### config.mk
export PLATFORM = ihp-sg13g2
export DESIGN_NAME = axby_datapath
export DESIGN_NICKNAME = d
export VERILOG_FILES = /design/src/rtl/axby_pkg.sv /design/src/rtl/axby_shreg.sv /design/src/rtl/axby_datapath.sv
export SDC_FILE = /design/constraint.sdc
export NUM_CORES = 1
export LEC_CHECK = 0
export BUFFER_PORTS_ARGS = -buffer_cell sg13g2_buf_2
export CORE_UTILIZATION = 52
export DETAILED_ROUTE_END_ITERATION = 8
export PLACE_DENSITY = 0.83
export RECOVER_POWER = 50
export SYNTH_ARGS = -nofsm -noshare
export SYNTH_HDL_FRONTEND = slang
export SYNTH_SLANG_ARGS = --single-unit
### constraint.sdc
create_clock -name clk -period 2.81 [get_ports clk]
set_input_delay 0.562 -clock clk [delete_from_list [all_inputs] [get_ports clk]]
set_output_delay 0.562 -clock clk [all_outputs]
set_load 0.005 [all_outputs]
### src/rtl/axby_pkg.sv
// Shared command/status layout for the axby datapath and its sequencer.
package axby_pkg;

  localparam int unsigned CMD_W = 8;
  localparam int unsigned ST_W  = 5;

  // Command word bit positions
  localparam int unsigned CMD_RESI  = 7;
  localparam int unsigned CMD_PLX   = 6;
  localparam int unsigned CMD_SHLX  = 5;
  localparam int unsigned CMD_PLY   = 4;
  localparam int unsigned CMD_SHLY  = 3;
  localparam int unsigned CMD_PLREZ = 2;
  localparam int unsigned CMD_INC   = 1;
  localparam int unsigned CMD_SEL   = 0;

  // Status vector bit positions
  localparam int unsigned ST_XZ = 4;
  localparam int unsigned ST_YZ = 3;
  localparam int unsigned ST_I2 = 2;
  localparam int unsigned ST_I6 = 1;
  localparam int unsigned ST_I7 = 0;

  localparam int unsigned CNT_W = 3;

endpackage

### src/rtl/axby_shreg.sv
// Operand register: parallel load (wins) or shift left by one with zero fill.
module axby_shreg #(
  parameter int unsigned RW = 16
) (
  input  logic          clk,
  input  logic          rst,
  input  logic          load,
  input  logic          shift,
  input  logic [RW-1:0] din,
  output logic [RW-1:0] q
);

  // Load has priority over shift; otherwise hold
  always_ff @(posedge clk or posedge rst) begin
    if (rst) begin
      q <= '0;
    end else if (load) begin
      q <= din;
    end else if (shift) begin
      q <= {q[RW-2:0], 1'b0};
    end
  end

endmodule

### src/rtl/axby_datapath.sv
// Datapath executing the sequencer command word on X, Y, REZ and step counter i.
module axby_datapath
  import axby_pkg::*;
#(
  parameter int unsigned W  = 8,
  parameter int unsigned RW = 16
) (
  input  logic              clk,
  input  logic              rst,
  input  logic [CMD_W-1:0]  cmd,
  input  logic              setrdyp,
  input  logic              start,
  input  logic [W-1:0]      xin,
  input  logic [W-1:0]      yin,
  output logic [ST_W-1:0]   status,
  output logic [RW-1:0]     rez,
  output logic              rdy
);

  logic [RW-1:0]    x_q;
  logic [RW-1:0]    y_q;
  logic [CNT_W-1:0] i_q;
  logic [RW-1:0]    rez_opnd;

  axby_shreg #(.RW(RW)) u_x (
    .clk   (clk),
    .rst   (rst),
    .load  (cmd[CMD_PLX]),
    .shift (cmd[CMD_SHLX]),
    .din   (RW'(xin)),
    .q     (x_q)
  );

  axby_shreg #(.RW(RW)) u_y (
    .clk   (clk),
    .rst   (rst),
    .load  (cmd[CMD_PLY]),
    .shift (cmd[CMD_SHLY]),
    .din   (RW'(yin)),
    .q     (y_q)
  );

  // Accumulator operand uses the pre-edge register value
  assign rez_opnd = cmd[CMD_SEL] ? y_q : x_q;

  // Result accumulator; resi clears and beats plrez
  always_ff @(posedge clk or posedge rst) begin
    if (rst) begin
      rez <= '0;
    end else if (cmd[CMD_RESI]) begin
      rez <= '0;
    end else if (cmd[CMD_PLREZ]) begin
      rez <= rez + rez_opnd;
    end
  end

  // Step counter, wraps naturally at 3 bits; resi beats inc
  always_ff @(posedge clk or posedge rst) begin
    if (rst) begin
      i_q <= '0;
    end else if (cmd[CMD_RESI]) begin
      i_q <= '0;
    end else if (cmd[CMD_INC]) begin
      i_q <= i_q + CNT_W'(1);
    end
  end

  // Ready flag: set pulse wins over start clearing it
  always_ff @(posedge clk or posedge rst) begin
    if (rst) begin
      rdy <= 1'b0;
    end else if (setrdyp) begin
      rdy <= 1'b1;
    end else if (start) begin
      rdy <= 1'b0;
    end
  end

  // Condition vector decoded straight from registers
  always_comb begin
    status        = '0;
    status[ST_XZ] = (x_q == '0);
    status[ST_YZ] = (y_q == '0);
    status[ST_I2] = (i_q == CNT_W'(2));
    status[ST_I6] = (i_q == CNT_W'(6));
    status[ST_I7] = (i_q == CNT_W'(7));
  end

endmodule
== Word-level counts from Yosys, hierarchy flattened ==
Cells that the tools add are included.

* Add/sub/neg operators: 2
* Equal/unequal tests: 3
* Mux-type cells: 11
* Reduce and logical (&&, ||, !) cells: 7

{| class="wikitable"
|+ Operator list
! operator !! number
|-
| two-way mux 16 bit || 7
|-
| zero test 16 bit || 2
|-
| adder 16 bit || 1
|-
| nonzero test 2 bit || 5
|-
| equality test 3 bit (second input constant) || 2
|-
| two-way mux 3 bit || 2
|-
| adder 3 x 1 -> 3 bit (second input constant) || 1
|-
| equality test 3 x 2 -> 1 bit (second input constant) || 1
|-
| two-way mux 1 bit || 2
|}

* Bits in registers: 52
* Input port bits: 28
* Word-level logic and storage cells: 28

== Logic depth before layout (Yosys ltp) ==
Gate-level depths: netlist (run 1).

* Depth after elaboration: 4
* Gate-level depth with buffers: 13
* Mapped depth without buffers: 11

== Hierarchy ==
A second synthesis (run 1) with hierarchy kept.

* Cell total of the unflattened synthesis: 361
* Area, all modules: 6382.8 um^2

{| class="wikitable"
|+ By module, submodules not included
! module !! times used !! cells an instance !! area each (um^2)
|-
| axby_datapath || 1 || 253 || 3403.6
|-
| axby_shreg || 2 || 54 || 1489.6
|}

== Least setup slack after synthesis (run 1) ==
Ideal clock, no wire load.

* Path type: input-to-reg
* Start point: in cmd[0]
* End point: reg rez[14]
* Setup time: 0.122 ns
* Arrival time: 2.171 ns
* Data required time: 2.688 ns
* Slack: 0.517 ns
* Stages on the path: 12
* Buffers on the path: 1
* Path through: buf_16 > mux2_2 > nand3_1 > and4_1 > nor4_2 > a221oi_1 > o21ai_1 > a221oi_1 > or4_1 > a21o_1 > a21oi_2 > mux2_1

* Longest elaborated chain between the ends: 4

{| class="wikitable"
|+ Ends and longest elaborated chain
! element !! line !! text
|-
| from (decl) || axby_datapath.sv:10 || <nowiki>input logic [CMD_W-1:0] cmd,</nowiki>
|-
| two-way mux 16 bit || axby_datapath.sv:44 || <nowiki>assign rez_opnd = cmd[CMD_SEL] ? y_q : x_q;</nowiki>
|-
| adder 16 bit || axby_datapath.sv:53 || <nowiki>rez <= rez + rez_opnd;</nowiki>
|-
| two-way mux 16 bit || axby_datapath.sv:52 || <nowiki>end else if (cmd[CMD_PLREZ]) begin</nowiki>
|-
| two-way mux 16 bit || axby_datapath.sv:50 || <nowiki>end else if (cmd[CMD_RESI]) begin</nowiki>
|-
| to (signal assigned) || axby_datapath.sv:53 ||
|-
| to (decl) || axby_datapath.sv:16 || <nowiki>output logic [RW-1:0] rez,</nowiki>
|}

No other way between the ends. The select of a mux whose other input is x is not followed.
A chain may end at the register's enable or synchronous reset.

== Final worst setup path (run 1) ==
Ends and elaborated chain as after synthesis.

==> impl_metrics.yaml, run 1 <==
outcome:
  status: "finished, final reports clean"
final_layout:
  fin_nets: 477
  antenna_cells: 0
  multiInputGateArea_um2: 3039
  final_layout_size_suffix_gt1_share_pct: 15.52
  utilization_pct: 59.78
  syn_to_final_growth_pct: 9.904
  seq_area_um2: 2547
  fill_cells: 610
placement:
  portBuffers: 49
  pre_cts_ws_ns: 0.1437
  hpwlAfterDp_um: 8332
  place_congestion: 0.5371
sta:
  maxSlewViolCount: 0
  max_freq_mhz: 402.6
  fin_setup_tns_ns: 0
  slew_headroom_pct: 89.91
  tightest_slew_ns: 0.2530
  period_share_pct: 88.39
  grt_setup_unrepaired: "false"
  fin_crit_ns: 2.484
  drv_fanout: 0
  finClkSkew_ns: 0.005478
  fin_ws_ns: 0.3262
  setup_viol: 0
  hold_violations: 0
detailed_routing:
  first_iter_violations: 185
  totalWireLength_um: 10250
  drc: 0
  dr.pass1.iters: 4
  via_per_inst: 6.273
  vias: 2829
  antenna_left: 0
  wl_per_cell_um: 22.73
logic_synthesis:
  syn_avg_cell_area_um2: 15.47
  synth_cells: 379
  synth.distinct_cells: 33
  syn_area_um2: 5862
  syn-num-nets: 407
  synth-seq-area-share_pct: 43.45
  ys_warn_count: 1
  ys_ff_latch: 52
power_and_ir_drop:
  p_leak_nw: 295.5
  finalPower_mw: 1.567
  vdd_drop_max_mv: 2.043
  p_int_mw: 1.270
  power_density_nw_per_um2: 243.1
  clkPwrFrac_pct: 17.6
  switchingPower_uw: 296.3
  swShare_pct: 18.91
  combPwrFrac_pct: 13.0
  p_seq_share_pct: 69.3
cts:
  cts_buffers: 9
  clockBufferDepth: 2
  clkTransAtPathRegs_ns: 0.05
  cts_tree: "built"
  cts_setup_buffers: 0
  cts_repair_resize_count: 0
  cts-hold-fix-buffers: 0
  clk_latency_ns: 0.23
  clock_sinks: 52
  root_buffer: "buf_4"
  htreeDepth: 3
die:
  num_rows: 27
  fp.dieArea_um2: 19930
  coreArea_um2: 10780
  io_pins: 50
  die_h_um: 141.2
  start_util_pct: 54.39
  taps: 0
  fp.dieW_um: 141.2
worst_setup_path:
  required_ns: 2.93
  crit_path_max_fanout: 8
  ff2ff_path_depth: 11
  crit_path_end_kind: "register"
  r2r_slack_ns: 0.62
  arrival_ns: 2.61
  cp-start-kind: "input port"
  reg2reg_from: "rez[0]$_DFFE_PP0P_"
  timing.rr.end: "rez[14]$_DFFE_PP0P_"
  critical_path_class: "in -> reg"
hold_path:
  hold_class: "reg -> reg"
  min_from: "u_y.q[11]$_DFFE_PP0P_"
  worstHoldEndpoint: "u_y.q[12]$_DFFE_PP0P_"
  min_path_cells: 2
job:
  drv_cap: 0
global_routing:
  grt_pass1_wl_um: 16930
  grt_pass1_vias: 2783
  grt_overflow: 0
  track_usage_pct: 7.403
  antenna_found_initial: 0
  grt_max_degree: 9
## how the worst max path moves through the flow
stage                 from  depth (start not counted)             endpoint
floorplan           cmd[0]                         12  rez[14]$_DFFE_PP0P_
global placement    cmd[0]                         14  rez[14]$_DFFE_PP0P_
detailed placement  cmd[0]                         13  rez[14]$_DFFE_PP0P_
CTS                 cmd[0]                         13  rez[14]$_DFFE_PP0P_
global route        cmd[0]                         13  rez[14]$_DFFE_PP0P_
finish              cmd[0]                         13  rez[14]$_DFFE_PP0P_
## stage by stage
stage	cells	hold slack [ns]	area (um2)
after detailed placement	438	0.3139	6305
final	451	0.3188	6443
after CTS	451	0.3250	6457
after global routing	451	0.3338	6443
after floorplan	379	0.2912	5862
after global placement	438	0.3087	6305
## logic make-up (layout without fill, tap and decap cells)
| kind of cell | after synthesis | in the layout | share of synthesized area, % |
|---|---|---|---|
| buffers and inverters | 30 | 102 | 4.704 |
| AOI/OAI and AO/OA | 92 | 92 | 15.47 |
| xor gates and xnor gates | 25 | 25 | 6.190 |
| DFF | 52 | 52 | 43.45 |
| muxes | 16 | 16 | 5.262 |
| and+or+nand+nor | 164 | 164 | 24.92 |
## layout by cell type, fill, tap and decap left out, types with 2 or more instances in the layout
master and count:
a21o_1 6, a21oi_1 48, a21oi_2 2, a221oi_1 7
and2_1 6, and3_1 3, and4_1 3, buf_1 34
buf_2 43, buf_4 9, dfrbpq_1 52, inv_1 15
mux2_1 6, mux2_2 10, nand2_1 46, nand2b_1 20
nand3_1 7, nand3b_1 7, nor2_1 29, nor2b_1 20
nor3_1 6, nor4_1 8, o21ai_1 28, or2_2 3
or3_1 3, xnor2_1 17, xor2_1 8
## layout make-up
| cell class | instances | area share, % |
|---|---|---|
| clock buffers | 9 | 2.028 |
| clock inverters | 4 | 0.3379 |
| inverters | 12 | 1.042 |
| repair buffers | 77 | 9.885 |
| multi-input cells | 297 | 47.17 |
| flip-flops and latches | 52 | 39.54 |
## power by group through the flow
stage	clock network [mW]	logic (mW)	registers [mW]
6_report	0.276	0.204	1.09
5_1_grt	0.316	0.228	1.09
4_1_cts	0.288	0.206	1.09
3_5_place_dp	0	0.205	1.10
3_3_place_gp	0	0.196	1.10
2_1_floorplan	0	0.152	1.09
## state kept, by name, summed over array words and instances (netlist names)
name / cells
i_q: 3
rdy: 1
rez: 16
u_x.q: 16
u_y.q: 16
## layer usage
metal / vias to the layer above / global-route usage, % / routed length [um]
Metal2: 1248 / 18.99 / 5317
Metal1: 1500 / - / -
Metal5: - / 0 / 67
Metal4: 4 / 0.04683 / 402
Metal3: 77 / 11.46 / 4463
## critical path, stage by stage
cell	delay (ns)
buf_2	0.09
buf_2	0.12
mux2_2	0.19
nand3_1	0.12
and4_1	0.14
nor4_2	0.20
a221oi_1	0.15
o21ai_1	0.26
a221oi_1	0.15
or4_1	0.26
a21o_1	0.13
a21oi_2	0.07
mux2_1	0.16
## synth_stat cells, drive strengths merged
cell	count	area share, %
a221oi	7	1.7
nor4	9	1.9
nand2b	20	3.1
nor2b	20	3.1
nand2	46	5.7
or2	3	0.56
dfrbpq	52	43
or4	1	0.25
and2	6	0.93
inv	12	1.1
and3	3	0.65
o21ai	28	4.3
mux2	16	5.3
buf	18	3.6
and4	3	0.74
nand3	7	1.1
nor3	7	1.2
or3	3	0.65
xor2	8	2.0
nor2	29	3.6
a22oi	1	0.19
xnor2	17	4.2
a21o	6	1.3
nand3b	7	1.5
a21oi	50	7.9
Power figures use the tool's default switching activity.
==> run 2: changes to the inputs <==
--- a/config.mk
+++ b/config.mk
@@ -6,9 +6,9 @@
 export NUM_CORES = 1
 export LEC_CHECK = 0
 export BUFFER_PORTS_ARGS = -buffer_cell sg13g2_buf_2
-export CORE_UTILIZATION = 52
+export CORE_UTILIZATION = 58
 export DETAILED_ROUTE_END_ITERATION = 8
-export PLACE_DENSITY = 0.83
+export PLACE_DENSITY = 0.91
 export RECOVER_POWER = 50
 export SYNTH_ARGS = -nofsm -noshare
 export SYNTH_HDL_FRONTEND = slang
==> impl_metrics.yaml, run 2 (synthesized netlist as in run 1, its figures left out) <==
sta:
  fin_ws_ns: 0.3771
  slew_headroom_pct: 90.50
  hold_violations: 0
  fin_crit_ns: 2.433
  maxSlewViolCount: 0
  tightest_slew_ns: 0.2383
  grt_setup_unrepaired: "false"
  period_share_pct: 86.58
  fin_setup_tns_ns: 0
  max_freq_mhz: 411.0
  finClkSkew_ns: 0.005577
  setup_viol: 0
  drv_fanout: 0
global_routing:
  antenna_found_initial: 0
  grt_max_degree: 9
  grt_pass1_vias: 2732
  grt_overflow: 0
  track_usage_pct: 7.896
  grt_pass1_wl_um: 16530
job:
  drv_cap: 0
cts:
  clockBufferDepth: 2
  clock_sinks: 52
  root_buffer: "buf_4"
  htreeDepth: 3
  cts_buffers: 9
  cts_setup_buffers: 0
  clk_latency_ns: 0.23
  cts_repair_resize_count: 0
  clkTransAtPathRegs_ns: 0.05
  cts_tree: "built"
  cts-hold-fix-buffers: 0
outcome:
  status: "finished, final reports clean"
power_and_ir_drop:
  combPwrFrac_pct: 13.0
  vdd_drop_max_mv: 3.506
  p_leak_nw: 241.8
  p_seq_share_pct: 69.2
  p_int_mw: 1.270
  clkPwrFrac_pct: 17.8
  switchingPower_uw: 299.8
  power_density_nw_per_um2: 243.4
  swShare_pct: 19.09
  finalPower_mw: 1.570
die:
  die_h_um: 135.5
  fp.dieArea_um2: 18370
  coreArea_um2: 9812
  io_pins: 50
  taps: 0
  start_util_pct: 59.74
  num_rows: 26
  fp.dieW_um: 135.5
detailed_routing:
  metal3_length_um: 4253
  totalWireLength_um: 10190
  vias: 2809
  wl_metal2_um: 5577
  antenna_left: 0
  metal4_wirelength_um: 355
  wl_per_cell_um: 22.54
  dr.pass1.iters: 4
  drc: 0
  first_iter_violations: 196
  via_per_inst: 6.215
worst_setup_path:
  critPathMaxStageDelay_ns: 0.21
  ff2ff_path_depth: 11
  cp-start-kind: "input port"
  worst-path-buf-inv: 3
  required_ns: 2.93
  reg2reg_from: "rez[0]$_DFFE_PP0P_"
  crit_path_max_fanout: 8
  timing.rr.end: "rez[14]$_DFFE_PP0P_"
  critical_path_class: "in -> reg"
  cp_slowest_cell: "a221oi_1"
  crit_path_end_kind: "register"
  r2r_slack_ns: 0.65
  crit_family: "compound AO/OA/AOI/OAI gates"
  crit_start: "cmd[0]"
  cp_cell_sequence: "buf_2 -> buf_1 -> buf_2 -> mux2_2 -> o21ai_1 -> and2_1 -> nor4_2 -> a221oi_1 -> o21ai_1 -> a221oi_1 -> or4_1 -> nand3_1 -> a21oi_2 -> mux2_1"
  arrival_ns: 2.55
final_layout:
  antenna_cells: 0
  layout_common_cells: "52 x dfrbpq_1, 48 x a21oi_1, 46 x nand2_1"
  syn_to_final_growth_pct: 10.03
  fin_area_um2: 6450
  final_common_cell: "dfrbpq_1"
  final_layout_size_suffix_gt1_share_pct: 15.49
  multiInputGateArea_um2: 3039
  fin_nets: 478
  top_regs: "rez: 16 flops, u_x.q: 16 flops, u_y.q: 16 flops"
  fill_cells: 503
  seq_area_um2: 2547
hold_path:
  min_path_cells: 1
  hold_class: "reg -> reg"
  worstHoldEndpoint: "rdy$_DFFE_PP0P_"
  min_from: "rdy$_DFFE_PP0P_"
placement:
  hpwlAfterDp_um: 8164
  place_area_um2: 6310
  place_congestion: 0.4970
  pre_cts_ws_ns: 0.1571
  portBuffers: 49
## run 2: power by group through the flow
stage	combinational [mW]	clock (mW)	sequential (mW)
after detailed placement	0.204	0	1.10
final	0.204	0.279	1.09
after global placement	0.195	0	1.10
after global routing	0.227	0.319	1.09
after floorplan	0.152	0	1.09
after CTS	0.205	0.288	1.09
## run 2: worst max-delay path by stage
stage                                      to  slack [ns]  cells after the start
after floorplan           rez[14]$_DFFE_PP0P_        0.52                     12
after global placement    rez[14]$_DFFE_PP0P_        0.24                     14
after detailed placement  rez[14]$_DFFE_PP0P_        0.16                     14
after CTS                 rez[14]$_DFFE_PP0P_        0.41                     14
after global routing      rez[14]$_DFFE_PP0P_        0.22                     14
final                     rez[14]$_DFFE_PP0P_        0.38                     14
## run 2: metal layers
metal	part of all wire, %	track usage, %	vias up
Metal1	-	-	1488
Metal5	0	0	-
Metal2	55	21.01	1257
Metal3	42	11.66	64
Metal4	3.5	0	0
## run 2: cell type report
cell class	instances	share of cell area, %
Inverter	12	1.041
Sequential cell	52	39.49
Timing Repair Buffer	78	9.986
Multi-Input combinational cell	297	47.12
Clock buffer	9	2.025
Clock inverter	4	0.3376
## run 2: metrics by stage
step / cells / hold WS [ns] / utilization (%)
final: 452 / 0.3180 / 65.74
after global routing: 452 / 0.3353 / 65.74
after CTS: 452 / 0.3234 / 65.87
after detailed placement: 439 / 0.3107 / 64.31
after global placement: 439 / 0.3066 / 64.31
after floorplan: 379 / 0.2912 / -
## run 2: worst register-to-register path, stage by stage (launching register included)
cell	delay, ns
dfrbpq_1	0.26
nor2b_1	0.17
a221oi_1	0.13
nor3_1	0.18
or3_1	0.19
a221oi_1	0.12
o21ai_1	0.25
a221oi_1	0.15
or4_1	0.26
a21o_1	0.13
a21oi_2	0.07
mux2_1	0.16
